===== src/rtl/pc_seq_pkg.sv =====
// pc_seq_pkg: shared op classes, run states and fault codes for the pc sequencer
package pc_seq_pkg;
    typedef enum logic [3:0] {
        OP_SEQ  = 4'd0,
        OP_BIZR = 4'd1,
        OP_BNZR = 4'd2,
        OP_JIZR = 4'd3,
        OP_JNZR = 4'd4,
        OP_CALL = 4'd5,
        OP_RET  = 4'd6,
        OP_LJ0  = 4'd8,
        OP_LJ1  = 4'd9,
        OP_LJ2  = 4'd10,
        OP_LJ3  = 4'd11,
        OP_HALT = 4'd15
    } seq_op_e;
    typedef enum logic [1:0] {S_IDLE, S_RUN, S_DONE, S_FAULT} seq_state_e;
    localparam logic [1:0] FC_NONE = 2'b00;
    localparam logic [1:0] FC_OVF  = 2'b01;
    localparam logic [1:0] FC_UNF  = 2'b10;
endpackage


===== src/rtl/pc_sequencer_link_stack.sv =====
// link_stack: return-address stack with a registered top-of-stack output
module link_stack #(
    parameter int DEPTH = 4,
    parameter int AW    = 10
) (
    input  logic                   clk,
    input  logic                   reset_n,
    input  logic                   clr,
    input  logic                   push,
    input  logic                   pop,
    input  logic [AW-1:0]          din,
    output logic [AW-1:0]          top,
    output logic [$clog2(DEPTH):0] sp,
    output logic                   full,
    output logic                   empty
);
    localparam int IW = $clog2(DEPTH);
    localparam int SW = IW + 1;
    logic [AW-1:0] mem [DEPTH];
    logic [SW-1:0] spm2;
    assign full  = sp == SW'(DEPTH);
    assign empty = sp == '0;
    assign spm2  = sp - SW'(2);
    // top is kept equal to mem[sp-1] so the caller sees it with no read latency
    always_ff @(posedge clk) begin
        if (!reset_n || clr) begin
            sp  <= '0;
            top <= '0;
            for (int i = 0; i < DEPTH; i++) mem[i] <= '0;
        end else if (push && !full) begin
            mem[sp[IW-1:0]] <= din;
            sp  <= sp + SW'(1);
            top <= din;
        end else if (pop && !empty) begin
            sp  <= sp - SW'(1);
            top <= sp >= SW'(2) ? mem[spm2[IW-1:0]] : '0;
        end
    end
endmodule


===== src/rtl/pc_sequencer.sv =====
// pc_sequencer: run-state FSM and control-flow strobe decode for program_counter
module pc_sequencer
    import pc_seq_pkg::*;
#(
    parameter int DEPTH = 4,
    parameter int AW    = 10
) (
    input  logic          clk,
    input  logic          reset_n,
    input  logic          go,
    input  logic          op_valid,
    input  seq_op_e       op_class,
    input  logic          zero_flag,
    input  logic [AW-1:0] npc,
    output logic          start,
    output logic          branch,
    output logic          bizr,
    output logic          bnzr,
    output logic          jizr,
    output logic          jnzr,
    output logic          jump2sub,
    output logic          retFsub,
    output logic          lj0,
    output logic          lj1,
    output logic          lj2,
    output logic          lj3,
    output logic [AW-1:0] rl,
    output logic          done,
    output logic          fault,
    output logic [1:0]    fault_code
);
    seq_state_e state;
    logic act, ovf, unf, full, empty;
    logic [$clog2(DEPTH):0] sp;
    assign start = state != S_RUN;
    assign done  = state == S_DONE;
    assign fault = state == S_FAULT;
    always_comb begin
        act      = state == S_RUN && op_valid;
        bizr     = act && op_class == OP_BIZR && zero_flag;
        bnzr     = act && op_class == OP_BNZR && !zero_flag;
        jizr     = act && op_class == OP_JIZR && zero_flag;
        jnzr     = act && op_class == OP_JNZR && !zero_flag;
        branch   = bizr || bnzr || jizr || jnzr;
        jump2sub = act && op_class == OP_CALL && !full;
        retFsub  = act && op_class == OP_RET && !empty;
        ovf      = act && op_class == OP_CALL && full;
        unf      = act && op_class == OP_RET && empty;
        lj0      = act && op_class == OP_LJ0;
        lj1      = act && op_class == OP_LJ1;
        lj2      = act && op_class == OP_LJ2;
        lj3      = act && op_class == OP_LJ3;
    end
    link_stack #(.DEPTH(DEPTH), .AW(AW)) u_stack (
        .clk(clk), .reset_n(reset_n), .clr(go && state != S_RUN),
        .push(jump2sub), .pop(retFsub), .din(npc),
        .top(rl), .sp(sp), .full(full), .empty(empty)
    );
    always_ff @(posedge clk) begin
        if (!reset_n) begin
            state      <= S_IDLE;
            fault_code <= FC_NONE;
        end else if (state == S_RUN) begin
            if (ovf) begin
                state      <= S_FAULT;
                fault_code <= FC_OVF;
            end else if (unf) begin
                state      <= S_FAULT;
                fault_code <= FC_UNF;
            end else if (act && op_class == OP_HALT) begin
                state <= S_DONE;
            end
        end else if (go) begin
            state      <= S_RUN;
            fault_code <= FC_NONE;
        end
    end
endmodule

===== config.mk =====
export PLATFORM = ihp-sg13g2
export DESIGN_NAME = pc_sequencer
export DESIGN_NICKNAME = d
export VERILOG_FILES = /design/src/rtl/pc_seq_pkg.sv /design/src/rtl/pc_sequencer_link_stack.sv /design/src/rtl/pc_sequencer.sv
export SDC_FILE = /design/constraint.sdc
export NUM_CORES = 1
export LEC_CHECK = 0
export ABC_AREA = 1
export CAP_MARGIN = 30
export CELL_PAD_IN_SITES_DETAIL_PLACEMENT = 0
export CELL_PAD_IN_SITES_GLOBAL_PLACEMENT = 1
export CORE_ASPECT_RATIO = 1.1
export CORE_MARGIN = 24
export CORE_UTILIZATION = 45
export CTS_BUF_LIST = sg13g2_buf_8
export DETAILED_ROUTE_END_ITERATION = 8
export DONT_BUFFER_PORTS = 1
export MAX_ROUTING_LAYER = Metal4
export PLACE_DENSITY_LB_ADDON = 0.1
export SYNTH_ARGS = -nofsm -noshare
export SYNTH_HDL_FRONTEND = slang
export SYNTH_SLANG_ARGS = --single-unit

===== constraint.sdc =====
create_clock -name clk -period 2.3 [get_ports clk]
set_input_delay 0.46 -clock clk [delete_from_list [all_inputs] [get_ports clk]]
set_output_delay 0.46 -clock clk [all_outputs]
set_load 0.05 [all_outputs]

===== ihp-sg13g2_excerpts/config.mk =====
# From ihp-sg13g2/config.mk (excerpt)
# The design's config.mk overrides what is set with ?=.
export DONT_USE_CELLS += \
sg13g2_lgcp_1 \
sg13g2_sighold \
sg13g2_slgcp_1 \
sg13g2_dfrbp_2
export MIN_ROUTING_LAYER    ?= Metal2
export MAX_ROUTING_LAYER    ?= Metal5

===== ihp-sg13g2_excerpts/tech.lef =====
# From ihp-sg13g2/lef/sg13g2_tech.lef (excerpt)
LAYER Metal1
  TYPE ROUTING ;
  DIRECTION HORIZONTAL ;
  PITCH 0.42 ;
  WIDTH 0.16 ;
END Metal1
LAYER Metal2
  TYPE ROUTING ;
  DIRECTION VERTICAL ;
  PITCH 0.48 ;
  WIDTH 0.20 ;
END Metal2
LAYER Metal3
  TYPE ROUTING ;
  DIRECTION HORIZONTAL ;
  PITCH 0.42 ;
  WIDTH 0.20 ;
END Metal3
LAYER Metal4
  TYPE ROUTING ;
  DIRECTION VERTICAL ;
  PITCH 0.48 ;
  WIDTH 0.20 ;
END Metal4
LAYER Metal5
  TYPE ROUTING ;
  DIRECTION HORIZONTAL ;
  PITCH 0.42 ;
  WIDTH 0.20 ;
END Metal5
# From ihp-sg13g2/lef/sg13g2_stdcell.lef (excerpt)
SITE CoreSite
  CLASS CORE ;
  SIZE 0.48 BY 3.78 ;
END CoreSite

===== ihp-sg13g2_excerpts/setRC.tcl =====
# From ihp-sg13g2/setRC.tcl (excerpt)
# Resistance in kohm and capacitance in pF, per um of wire. Final timing uses extracted values instead.
set_layer_rc -layer Metal2 -resistance 2.53519E-03 -capacitance 1.69121E-04
set_layer_rc -layer Metal3 -resistance 1.54329E-03 -capacitance 1.82832E-04
set_layer_rc -layer Metal4 -resistance 6.31424E-04 -capacitance 1.66454E-04
set_layer_rc -layer Metal5 -resistance 6.84051E-04 -capacitance 8.57431E-05
set_wire_rc -signal -resistance 2.07259E-03 -capacitance 1.73072E-04
set_wire_rc -clock -resistance 2.48603E-03 -capacitance 1.44812E-04

===== ihp-sg13g2_excerpts/cells.lib =====
/* An excerpt, not the whole library; the values are those that the flow read. Cells: for some kinds
   of gate, the type with the most instances after synthesis of the first run. It also covers part
   of the worst setup path after layout of the first run. Delay tables are given for some arcs of
   that path. The other tables are samples, cut to their first index points. Other cells, attributes
   and tables are omitted. */
/* ihp-sg13g2/lib/sg13g2_stdcell_typ_1p20V_25C.lib */
library (sg13g2_stdcell_typ_1p20V_25C) {
  delay_model : table_lookup;
  capacitive_load_unit (1,pf);
  leakage_power_unit : "1pW";
  time_unit : "1ns";
  voltage_unit : "1V";
  input_threshold_pct_fall : 50;
  input_threshold_pct_rise : 50;
  nom_temperature : 25;
  nom_voltage : 1.2;
  output_threshold_pct_fall : 50;
  output_threshold_pct_rise : 50;
  slew_lower_threshold_pct_fall : 20;
  slew_lower_threshold_pct_rise : 20;
  slew_upper_threshold_pct_fall : 80;
  slew_upper_threshold_pct_rise : 80;
  operating_conditions (sg13g2_stdcell_typ_1p20V_25C) {
    process : 1;
    temperature : 25;
    voltage : 1.2;
  }
  lu_table_template (TIMING_DELAY_7x7ds1) {
    variable_1 : input_net_transition;
    variable_2 : total_output_net_capacitance;
  }
  power_lut_template (passive_POWER_7x1ds1) {
    variable_1 : input_transition_time;
  }
  cell (sg13g2_buf_1) {
    area : 7.2576;
    pin (X) {
      direction : "output";
      function : "A";
      timing () {
        related_pin : "A";
        timing_sense : positive_unate;
        timing_type : combinational;
        cell_rise (TIMING_DELAY_7x7ds1) {
          index_1 ("0.0186, 0.0966, 0.174, 0.3294, 0.6408, 1.263, 2.5074");
          index_2 ("0.001, 0.0234, 0.039, 0.0648, 0.108, 0.18, 0.3");
          values ( \
            "0.0497009, 0.115315, 0.158891, 0.230819, 0.350969, 0.551218, 0.884669", \
            "0.0829743, 0.149228, 0.192875, 0.26469, 0.385024, 0.585176, 0.91895", \
            "0.103788, 0.170779, 0.214343, 0.286279, 0.406452, 0.606907, 0.940268", \
            "0.132908, 0.202704, 0.246186, 0.317797, 0.437829, 0.63809, 0.971759", \
            "0.172056, 0.249008, 0.292117, 0.363637, 0.483223, 0.683356, 1.01661", \
            "0.224761, 0.315172, 0.358203, 0.429152, 0.5489, 0.747993, 1.08054", \
            "0.295565, 0.406667, 0.45348, 0.525325, 0.64542, 0.845755, 1.1786" \
          );
        }
      }
    }
    pin (A) {
      direction : "input";
      capacitance : 0.00226339;
    }
  }
  cell (sg13g2_dfrbpq_1) {
    area : 48.9888;
    cell_leakage_power : 510.516;
    pin (Q) {
      direction : "output";
      function : "IQ";
      timing () {
        related_pin : "CLK";
        timing_sense : non_unate;
        timing_type : rising_edge;
        cell_rise (TIMING_DELAY_7x7ds1) {
          index_1 ("0.0186, 0.0966, 0.174, 0.3294, 0.6408, 1.263, 2.5074");
          index_2 ("0.001, 0.0234, 0.039, 0.0648, 0.108, 0.18, 0.3");
          values ( \
            "0.156312, 0.221556, 0.264872, 0.336742, 0.456284, 0.655461, 0.98727", \
            "0.193883, 0.259702, 0.303134, 0.374646, 0.494267, 0.693571, 1.02603", \
            "0.219552, 0.28525, 0.328671, 0.400172, 0.519756, 0.718981, 1.05283", \
            "0.258003, 0.323679, 0.367198, 0.438686, 0.558207, 0.75734, 1.0894", \
            "0.313349, 0.378983, 0.422406, 0.494019, 0.613563, 0.812697, 1.14462", \
            "0.389671, 0.455303, 0.498808, 0.570266, 0.689911, 0.889149, 1.22102", \
            "0.492522, 0.55849, 0.601935, 0.673454, 0.793027, 0.992345, 1.32417" \
          );
        }
      }
    }
    pin (CLK) {
      direction : "input";
      capacitance : 0.00276968;
      internal_power () {
        rise_power (passive_POWER_7x1ds1) {
          index_1 ("0.0186, 0.0966, 0.174");
          values ( \
            "0.0110468, 0.0106605, 0.0106869" \
          );
        }
      }
    }
    pin (D) {
      direction : "input";
      capacitance : 0.00141962;
    }
    pin (RESET_B) {
      direction : "input";
      capacitance : 0.00508666;
    }
    ff (IQ,IQN) {
      clear : "RESET_B'";
      clocked_on : "CLK";
      next_state : "D";
    }
  }
  cell (sg13g2_inv_1) {
    area : 5.4432;
    cell_leakage_power : 63.0032;
    pin (Y) {
      direction : "output";
      function : "!(A)";
    }
    pin (A) {
      direction : "input";
      capacitance : 0.00286745;
    }
  }
  cell (sg13g2_nand2_1) {
    area : 7.2576;
    cell_leakage_power : 81.2456;
    pin (Y) {
      direction : "output";
      function : "!(A*B)";
    }
    pin (A) {
      direction : "input";
      capacitance : 0.00288593;
    }
    pin (B) {
      direction : "input";
      capacitance : 0.00297812;
    }
  }
  cell (sg13g2_nand3_1) {
    area : 9.072;
    pin (Y) {
      direction : "output";
      function : "!(A*B*C)";
      timing () {
        related_pin : "B";
        timing_sense : negative_unate;
        timing_type : combinational;
        cell_fall (TIMING_DELAY_7x7ds1) {
          index_1 ("0.0186, 0.0966, 0.174, 0.3294, 0.6408, 1.263, 2.5074");
          index_2 ("0.001, 0.0234, 0.039, 0.0648, 0.108, 0.18, 0.3");
          values ( \
            "0.0533148, 0.188643, 0.281644, 0.435409, 0.692412, 1.12095, 1.83511", \
            "0.0793009, 0.223065, 0.316535, 0.470481, 0.727995, 1.15692, 1.87092", \
            "0.0964369, 0.254611, 0.349713, 0.504202, 0.761771, 1.19054, 1.9057", \
            "0.119542, 0.308527, 0.411013, 0.569884, 0.82877, 1.25777, 1.97299", \
            "0.151558, 0.395689, 0.514605, 0.689952, 0.960926, 1.39386, 2.10871", \
            "0.19783, 0.52577, 0.675432, 0.886294, 1.19177, 1.65365, 2.38264", \
            "0.268195, 0.709684, 0.911292, 1.18024, 1.55747, 2.09096, 2.88425" \
          );
        }
      }
    }
    pin (A) {
      direction : "input";
      capacitance : 0.00287977;
    }
    pin (B) {
      direction : "input";
      capacitance : 0.00300949;
    }
    pin (C) {
      direction : "input";
      capacitance : 0.00297917;
    }
  }
}

-- Use of the excerpt's cells after synthesis of the first run
- instances and area (cell ; number ; total area (um^2)):
    nand2_1 ; 78 ; 566.1
    inv_1 ; 77 ; 419.1
    dfrbpq_1 ; 57 ; 2792.4
    nand3_1 ; 19 ; 172.4
    buf_1 ; 4 ; 29.0
    types not in the excerpt (20) ; 144 ; 1380.0
    all cells ; 379 ; 5358.9

-- Cell delays on the worst setup path of the routed design of the first run
Extracted parasitics: loads include the wires, and delays are computed at the effective capacitance, not at the whole load.
- kind: register -> output
- clock arrival at the launching flip-flop: 0.2233 ns
- arc by arc (cell ; timing arc ; edge in and out ; wire delay to the input (ns) ; input transition (ns) ; output load (pF) ; cell delay (ns) ; output arrival (ns)):
    dfrbpq_1 ; CLK -> Q ; rise -> rise ; 0.0000 ; 0.0261 ; 0.0198 ; 0.2145 ; 0.4378
    nand3_1 ; B -> Y ; rise -> fall ; 0.0002 ; 0.0876 ; 0.0132 ; 0.1537 ; 0.5917
    nor2b_2 ; A -> Y ; fall -> rise ; 0.0001 ; 0.1314 ; 0.0252 ; 0.1409 ; 0.7328
    nand3_1 ; A -> Y ; rise -> fall ; 0.0005 ; 0.1319 ; 0.0416 ; 0.3428 ; 1.0761
    inv_8 ; A -> Y ; fall -> rise ; 0.0008 ; 0.3600 ; 0.0306 ; 0.0726 ; 1.1495
    buf_1 ; A -> X ; rise -> rise ; 0.0005 ; 0.0673 ; 0.0933 ; 0.3291 ; 1.4790
- arrival: 1.4830 ns
- required time: 1.8400 ns
- setup slack: 0.3570 ns

==> results by group, run 1 <==
Outcome
  – Status: finished with violations
  – Violations in the final reports: max-fanout violations

Floorplan
  – Core area: roughly 11000 µm²
  – Die X: 152 µm
  – Site Rows: 29
  – Starting Density: 47.2%
  – Tapcell Cnt: 0
  – DIE AREA: about 25000 µm²
  – Die Ht: 162 µm
  – Top-level I/O count: 45

Timing
  – Max-fanout violation count: 1
  – Number of setup violations in the final report: 0
  – Slew Limit Fails: 0
  – TNS Setup: 0 ns
  – Hold Vio Cnt, Final: 0
  – Rel. slew slack: 81.9%
  – Final worst-path cycle share: a little over four fifths
  – Final Critical Period: between 1.5 and 2 ns
  – RSZ-0062 raised after global routing: false
  – Max Clk Rate: between 500 and 600 MHz
  – Worst Clk Skew: around 0.0026 ns
  – Least-Margin Pin Slew: around 0.45 ns

Detailed routing
  – First drt pass iteration count: 4
  – Avg WL per Cell: around 24 µm
  – DRC Markers: 0
  – Via count: 2594
  – Vias per cell: 5.48
  – Routed WL: roughly 11000 µm
  – Final ANT Viol Nets: 0
  – 1st-iter DRT viols: approximately 180

Clock tree
  – TritonCTS Buffers: 17
  – TritonCTS clock tree: done
  – Post-CTS Setup Bufs: 0
  – H-tree Lvls: 4
  – Worst-Skew Late Latency: roughly 0.22 ns
  – Clock Sinks: 57
  – Clk buf depth: 2
  – CTS Root Cell: buf_8
  – Clock transition at the registers of the reported paths: roughly 0.030 ns
  – Hold Buf Count CTS: 0
  – Post_cts resized: 0

GRT
  – Largest net degree at the start of global routing: 17
  – Antenna violations before repair: 0
  – Gr usage total: about a tenth
  – First-pass GRT wire length: between 15000 and 20000 µm
  – Congestion Overflow GR: 0
  – Number of global-route vias before repair: 2734

Yosys
  – Synth Register Bits: 57
  – Count leader, synth: nand2_1
  – Synth area leader: dfrbpq_1
  – Warning count from the yosys run: 1
  – Post-Syn Area per Cell: ~14 µm²
  – Seq/Total Area, Yosys: between 50% and 60%
  – Commonest cells in the netlist: nand2_1, inv_1, dfrbpq_1, o21ai_1, nor2_1
  – Post-Syn Area: 5360 µm²
  – Yosys cell types: 25
  – Yosys top cell area share: between 50% and 60%
  – Mapped Cells: 379
  – Top post-synthesis cells by area: dfrbpq_1, nand2_1, o21ai_1, inv_1, a22oi_1
  – Most used DFF post-synth: dfrbpq_1

Finish
  – Antenna cell count: 0
  – Synthesis-to-layout area growth: 16.9%
  – Share of cells above drive strength 1: under 10%
  – NumNets Final: slightly below 500

Power
  – Internal: around 1.9 mW
  – PD cells: ~360 nW/µm²
  – Design Power: 2.27 mW
  – Max VDD drop: about 11 mV
  – Seq pwr share: between 50 and 60%
  – Sw Pwr: 362 µW
  – Sw frac: between 10% and 20%
  – Combinational power share: 3.6%
  – Pleak: roughly 340 nW
  – Clk pwr share: roughly 37%

Critical path
  – Most frequent cell on the critical path: nand3_1
  – CP startpoint kind: flop
  – Top delay family on crit path: simple AND/OR/NAND/NOR gates
  – Highest cell delay on the worst timing path: around 0.34 ns
  – CP max stage cell: nand3_1
  – Crit path arrival time: 1.48 ns
  – Crit path max fanout: 7
  – Cells along the critical path: nand3_1, nor2b_2, nand3_1, inv_8, buf_1
  – Required @ worst endpoint: around 1.8 ns
  – Worst Path Buf+Inv: 2
  – Worst Setup End Kind: primary output
  – Crit path kind: reg -> out

Worst hold path
  – HP Class: reg -> reg

Placed design
  – Hpwl dp: ~8700 µm
  – RD Place Congestion: 0.688
  – Quantity of I/O buffers inserted on ports: 0

Job
  – Max-Cap Viols: 0
-- final timing paths --
path	startpoint	endpoint	slack, ns	cells after the start
setup / recovery	state[0]	jump2sub	0.36	5
hold / removal	u_stack.mem[3][8]	u_stack.mem[3][8]	0.29	2
setup reg to reg	state[0]	u_stack.top[9]	0.54	9
hold reg to reg	u_stack.mem[3][8]	u_stack.mem[3][8]	0.29	2
-- power by group through the flow --
| stage | registers [mW] | logic, mW | clock network, mW |
|---|---|---|---|
| 2_1_floorplan | 1.36 | 0.0600 | 0 |
| 3_3_place_gp | 1.37 | 0.0793 | 0 |
| 3_5_place_dp | 1.37 | 0.0797 | 0 |
| 4_1_cts | 1.35 | 0.0799 | 0.854 |
| 5_1_grt | 1.35 | 0.0918 | 0.901 |
| 6_report | 1.35 | 0.0808 | 0.839 |
-- metal layers --
metal / track usage, % / part of all wire (%) / wire [µm]
Metal2: 16.2 / 51 / 5770
Metal3: 10.8 / 46 / 5240
Metal4: 0.427 / 3.2 / 368
Metal5: - / 0 / 0
-- tightest hold or removal path: stages (launching register included) --
cell and delay (ns):
dfrbpq_1 0.17, nand2_1 0.04, o21ai_1 0.04
-- kinds of logic after synthesis --
family                    count (synthesis)  share of synthesized area [%]
AOI/OAI and AO/OA                        89                           15.9
and+or+nand+nor                         139                           20.6
buffers and inverters                    92                           11.0
DFF                                      57                           52.1
xor gates and xnor gates                  1                          0.271
other                                     1                          0.135
-- layout make-up --
class	count	area [µm²]
Inverter	80	455
Timing Repair Buffer	26	194
Fill cell	677	5100
Clock inverter	7	38.1
Clock buffer	17	401
Multi-Input combinational cell	229	1970
Tie cell	57	414
Sequential cell	57	2790
-- placed cells by master, fill, tap and decap left out, drive strengths merged --
cell type / instances
nor3: 6
a21oi: 15
and4: 1
nand2: 81
nand3: 19
buf: 43
nor2b: 5
dfrbpq: 57
a22oi: 21
nor2: 25
tiehi: 57
inv: 87
xnor2: 1
nand4: 2
o21ai: 53
-- stage by stage --
stage / cells / utilization (%) / worst slack, ns / hold WS (ns) / instance area [µm²]
final: 473 / 55.1 / 0.357 / 0.290 / 6260
after detailed placement: 449 / 51.2 / 0.325 / 0.283 / 5820
after global routing: 473 / 55.1 / 0.191 / 0.308 / 6260
after CTS: 473 / 55.1 / 0.326 / 0.291 / 6260
after floorplan: 435 / - / 0.544 / 0.268 / 5770
after global placement: 449 / 51.2 / 0.351 / 0.281 / 5820
-- state kept, by name, indices dropped and copies added (netlist names) --
signal,count
u_stack.top,10
state,2
u_stack.mem,40
u_stack.sp,3
fault_code,2
No activity file was read; power rests on OpenSTA's default activity.
==> run 2: changes to the inputs <==
CORE_UTILIZATION = 44   (was 45)
clock period = 1.78 ns   (was 2.3 ns; I/O delays follow)
==> run 2 against run 1 <==
Compared with the run above: the flow still finishes with violations (max-fanout violations); hold slack got worse by 0.059 ns; sequential share of layout area is 1.1 points lower; global-route usage is 0.085 points lower; critical path depth rose by 2; clock skew up 0.0054 ns; flip-flop and latch count unchanged; non-clock buffer count rose by 15; clock-buffer cell count is the same; worst setup slack got worse by 0.23 ns; largest cell class unchanged; largest power group unchanged; highest routed layer unchanged.
==> results by group, run 2 (same netlist as run 1, synthesis figures left out) <==
GRT
  – Gr usage total: 9.24%
  – Number of global-route vias before repair: between 2000 and 3000
  – Antenna violations before repair: 0
  – First-pass GRT wire length: 17900 µm
  – Congestion Overflow GR: 0
  – Largest net degree at the start of global routing: 17

Outcome
  – Status: finished with violations
  – Violations in the final reports: max-fanout violations

Power
  – Clk pwr share: between 30% and 40%
  – Sw frac: between 10% and 20%
  – Pleak: 335 nW
  – Combinational power share: under 10%
  – Seq pwr share: between 50 and 60%
  – Sw Pwr: a little under 500 µW
  – Internal: 2.47 mW
  – Max VDD drop: ~9.8 mV
  – PD cells: approximately 460 nW/µm²

Clock tree
  – Clock Sinks: 57
  – Post_cts resized: 0
  – TritonCTS clock tree: done
  – CTS Root Cell: buf_8
  – Clk buf depth: 2
  – Worst-Skew Late Latency: between 0.2 and 0.25 ns
  – H-tree Lvls: 4
  – Hold Buf Count CTS: 0
  – Clock transition at the registers of the reported paths: about 0.03 ns
  – TritonCTS Buffers: 17

Detailed routing
  – First drt pass iteration count: 4
  – WL Metal4: about 390 µm
  – Avg WL per Cell: 23.7 µm
  – DRC Markers: 0
  – Metal2 WL: 5690 µm
  – Vias per cell: 5.49
  – Via count: 2679
  – 1st-iter DRT viols: around 190
  – Routed WL: ~12000 µm
  – Routed wl Metal3: around 5500 µm
  – Final ANT Viol Nets: 0

Critical path
  – Crit path kind: reg -> out
  – CP max stage cell: dfrbpq_1
  – Worst Setup End Kind: primary output
  – Required @ worst endpoint: 1.42 ns
  – Crit path max fanout: 7
  – Top delay family on crit path: buffers and inverters
  – Worst Path Buf+Inv: 4
  – Crit path arrival time: about 1.3 ns
  – R2R setup slack: 0.29 ns
  – Cells along the critical path: nand3_1, nor2b_2, nand3_1, buf_1, inv_8, buf_1, buf_8
  – CP startpoint kind: flop
  – Highest cell delay on the worst timing path: 0.22 ns

Finish
  – Max reg flops: 40
  – Antenna cell count: 0
  – Reg area: 2790 µm²
  – Most common cell after layout, fill and taps aside: inv_1
  – NumNets Final: 502
  – Area of the multi-input gates: around 2000 µm²
  – Commonest non-fill, non-tap cells in the layout: inv_1, nand2_1, dfrbpq_1, tiehi, o21ai_1
  – Most flop-heavy register: u_stack.mem
  – Share of cells above drive strength 1: just under 7%
  – Largest registers: u_stack.mem: 40 flops, u_stack.top: 10 flops, u_stack.sp: 3 flops
  – # fillers: between 700 and 800
  – Final core utilization: 55.8%
  – Synthesis-to-layout area growth: 19.9%

Placed design
  – RD Place Congestion: slightly below 0.7
  – Quantity of I/O buffers inserted on ports: 0
  – Dpl ws: approximately 0.19 ns
  – Hpwl dp: 8950 µm

Timing
  – Least-Margin Pin Slew: 0.469 ns
  – Hold Vio Cnt, Final: 0
  – Max-fanout violation count: 1
  – TNS Setup: 0 ns
  – Final Critical Period: roughly 1.6 ns
  – Final WS setup: 0.130 ns
  – Worst Clk Skew: around 0.008 ns
  – Max Clk Rate: approximately 600 MHz
  – RSZ-0062 raised after global routing: false
  – Slew Limit Fails: 0
  – Number of setup violations in the final report: 0
  – Final worst-path cycle share: slightly above 90%
  – Rel. slew slack: a little over 80%
  – Hold WS: roughly 0.23 ns

Floorplan
  – Die X: roughly 150 µm
  – Top-level I/O count: 45
  – Site Rows: 29
  – Tapcell Cnt: 0
  – Die Ht: between 150 and 200 µm
  – DIE AREA: between 20000 and 30000 µm²
  – Core area: approximately 12000 µm²
  – Starting Density: a little under half

Worst hold path
  – HP Class: in -> reg

Job
  – Max-Cap Viols: 0
run 2: final cells by class:
| cell class | instances | area share (%) |
|---|---|---|
| sequential | 57 | 43.5 |
| multi-input combinational | 229 | 30.6 |
| inverter | 80 | 7.09 |
| tie | 57 | 6.44 |
| clock buffer | 17 | 6.24 |
| timing repair buffer | 41 | 5.54 |
| clock inverter | 7 | 0.593 |
run 2: timing repair:
item | CTS | global route
setup buffers | 0 | 2
endpoints found under the hold margin | 0 | 0
setup endpoints to repair | 0 | 1
run 2: per-stage QoR:
step	power [mW]	instances	cell area [µm²]
global route	3.05	488	6420
global placement	1.87	462	5970
finish	2.95	488	6420
floorplan	1.84	435	5770
CTS	2.97	486	6410
detailed placement	1.87	462	5970
run 2: routing by layer:
layer | part of all wire, % | global-route usage (%) | vias to the layer above
Metal2 | 49 | 15.8 | 1218
Metal3 | 47 | 11.2 | 53
Metal5 | 0 | - | -
Metal1 | - | - | 1408
Metal4 | 3.4 | 0 | 0
run 2: worst paths after layout:
kind,cells after the start,startpoint,end
hold / removal,2,npc[1],u_stack.mem[1][1]
setup / recovery,7,state[0],jump2sub
setup reg to reg,8,state[0],u_stack.mem[0][1]
hold reg to reg,2,u_stack.mem[3][4],u_stack.mem[3][4]
run 2: power by group through the flow:
stage	combinational [mW]	sequential, mW	clock [mW]
global route	0.121	1.75	1.18
CTS	0.106	1.75	1.11
detailed placement	0.106	1.76	0
floorplan	0.0775	1.76	0
finish	0.108	1.75	1.10
global placement	0.105	1.76	0
==> run 3: changes to the inputs <==
CORE_UTILIZATION = 45   (was 44)
clock period = 1.9 ns   (was 1.78 ns; I/O delays follow)
==> run 3 against run 2 <==
Compared with the run above: the flow still finishes with violations (max-fanout violations); non-clock buffer count down 9; sequential power down 6%; wire length down 0.99%; clock-buffer cell count unchanged; hold slack better by 0.027 ns; combinational power down 9%; via count down 2.7%.
==> results by group, run 3 (same netlist as run 1, synthesis figures left out) <==
Timing
  – Rel. slew slack: between 80% and 90%
  – Slew Limit Fails: 0
  – Number of setup violations in the final report: 0
  – Worst Clk Skew: approximately 0.0035 ns
  – Max Clk Rate: a little over 600 MHz
  – Final worst-path cycle share: a little under nine tenths
  – RSZ-0062 raised after global routing: false
  – Hold Vio Cnt, Final: 0
  – TNS Setup: 0 ns
  – Least-Margin Pin Slew: between 0.4 and 0.5 ns
  – Final Critical Period: ~1.6 ns
  – Final WS setup: roughly 0.28 ns
  – Max-fanout violation count: 1

Placed design
  – Quantity of I/O buffers inserted on ports: 0
  – RD Place Congestion: ~0.69
  – Hpwl dp: between 8000 and 9000 µm
  – Dpl ws: around 0.25 ns

Outcome
  – Status: finished with violations
  – Violations in the final reports: max-fanout violations

Floorplan
  – Die X: about 150 µm
  – Site Rows: 29
  – Top-level I/O count: 45
  – DIE AREA: approximately 25000 µm²
  – Die Ht: between 150 and 200 µm
  – Tapcell Cnt: 0
  – Core area: ~11000 µm²
  – Starting Density: a little under half

Critical path
  – R2R setup slack: around 0.38 ns
  – Stages on the worst setup path: 6
  – Crit path kind: reg -> out
  – Highest cell delay on the worst timing path: about 0.25 ns
  – Worst r2r src: u_stack.sp[0]
  – Worst Path Buf+Inv: 3
  – CP startpoint kind: flop
  – Crit path max fanout: 7
  – Reg2reg path depth: 8
  – Top delay family on crit path: buffers and inverters
  – CP max stage cell: dfrbpq_1
  – RR Endpoint: u_stack.top[9]
  – Required @ worst endpoint: 1.52 ns
  – Crit path arrival time: between 1 and 1.5 ns
  – Launch point of the worst path: u_stack.sp[0]
  – Cells along the critical path: nor2_1, buf_1, nand2_1, nand3_1, inv_1, buf_2
  – Worst Setup End Kind: primary output

Clock tree
  – CTS Root Cell: buf_8
  – TritonCTS Buffers: 17
  – Clock transition at the registers of the reported paths: 0.03 ns
  – Clock Sinks: 57
  – Post_cts resized: 0
  – H-tree Lvls: 4
  – Clk buf depth: 2
  – Worst-Skew Late Latency: roughly 0.22 ns
  – Hold Buf Count CTS: 0
  – Post-CTS Setup Bufs: 0
  – TritonCTS clock tree: done

Finish
  – Share of cells above drive strength 1: under 10%
  – Most flop-heavy register: u_stack.mem
  – Commonest non-fill, non-tap cells in the layout: inv_1, nand2_1, dfrbpq_1, tiehi, o21ai_1
  – NumNets Final: ~490
  – Most common cell after layout, fill and taps aside: inv_1
  – Synthesis-to-layout area growth: 17.8%
  – Largest registers: u_stack.mem: 40 flops, u_stack.top: 10 flops, u_stack.sp: 3 flops
  – Max reg flops: 40
  – Antenna cell count: 0

Detailed routing
  – DRC Markers: 0
  – Vias per cell: between 5 and 6
  – First drt pass iteration count: 4
  – Final ANT Viol Nets: 0
  – Via count: about 2600
  – Routed WL: around 11000 µm
  – 1st-iter DRT viols: approximately 170
  – Avg WL per Cell: 23.9 µm

Worst hold path
  – HP Class: in -> reg
  – Hold Path Depth: 2
  – Min-Delay Endpoint: u_stack.mem[2][0]
  – Min-Delay Startpoint: npc[0]

GRT
  – Congestion Overflow GR: 0
  – Largest net degree at the start of global routing: 17
  – First-pass GRT wire length: 17700 µm
  – Gr usage total: under 10%
  – Antenna violations before repair: 0
  – Number of global-route vias before repair: between 2000 and 3000

Power
  – Pleak: between 300 and 400 nW
  – Max VDD drop: just under 7 mV
  – PD cells: ~440 nW/µm²

Job
  – Max-Cap Viols: 0
## run 3: routing by layer
metal | global-route usage, % | up-vias | wire length (µm)
Metal2 | 15.8 | 1167 | 5820
Metal4 | 0.334 | 0 | 532
Metal3 | 10.8 | 52 | 5090
Metal5 | - | - | 0
Metal1 | - | 1387 | -
## run 3: cell type report
class / count / area (µm²)
clock buffer: 17 / 401
timing repair buffer: 32 / 243
tie: 57 / 414
fill: 684 / 5050
multi-input combinational: 229 / 1970
sequential: 57 / 2790
clock inverter: 7 / 38.1
inverter: 80 / 455
## run 3: power by group
| part | internal, mW | total [mW] | switching, mW |
|---|---|---|---|
| combinational | 0.0206 | 0.0979 | 0.0773 |
| clock | 0.660 | 1.02 | 0.361 |
| sequential | 1.63 | 1.64 | 0.00555 |
## run 3: through the flow
step	hold WS, ns	total power [mW]	utilization, %	std cells	cell area [µm²]
final	0.258	2.76	55.5	479	6310
after detailed placement	0.281	1.75	51.7	455	5870
after global routing	0.249	2.84	55.5	479	6310
after floorplan	0.268	1.72	-	435	5770
after global placement	0.281	1.75	51.7	455	5870
after CTS	0.249	2.77	55.5	479	6310
## run 3: worst max path at each step
stage,endpoint,slack (ns)
floorplan,lj0,0.30
global placement,u_stack.top[5],0.26
detailed placement,u_stack.top[9],0.25
CTS,retFsub,0.24
global route,retFsub,0.14
finish,retFsub,0.28
## run 3: worst register-to-register path, stage delays in order (launching register included)
cell	delay, ns
dfrbpq_1	0.25
nor2_1	0.07
buf_1	0.17
nand2_1	0.08
nand3_1	0.23
nand2_2	0.16
buf_1	0.21
nand3_1	0.14
a21oi_1	0.10
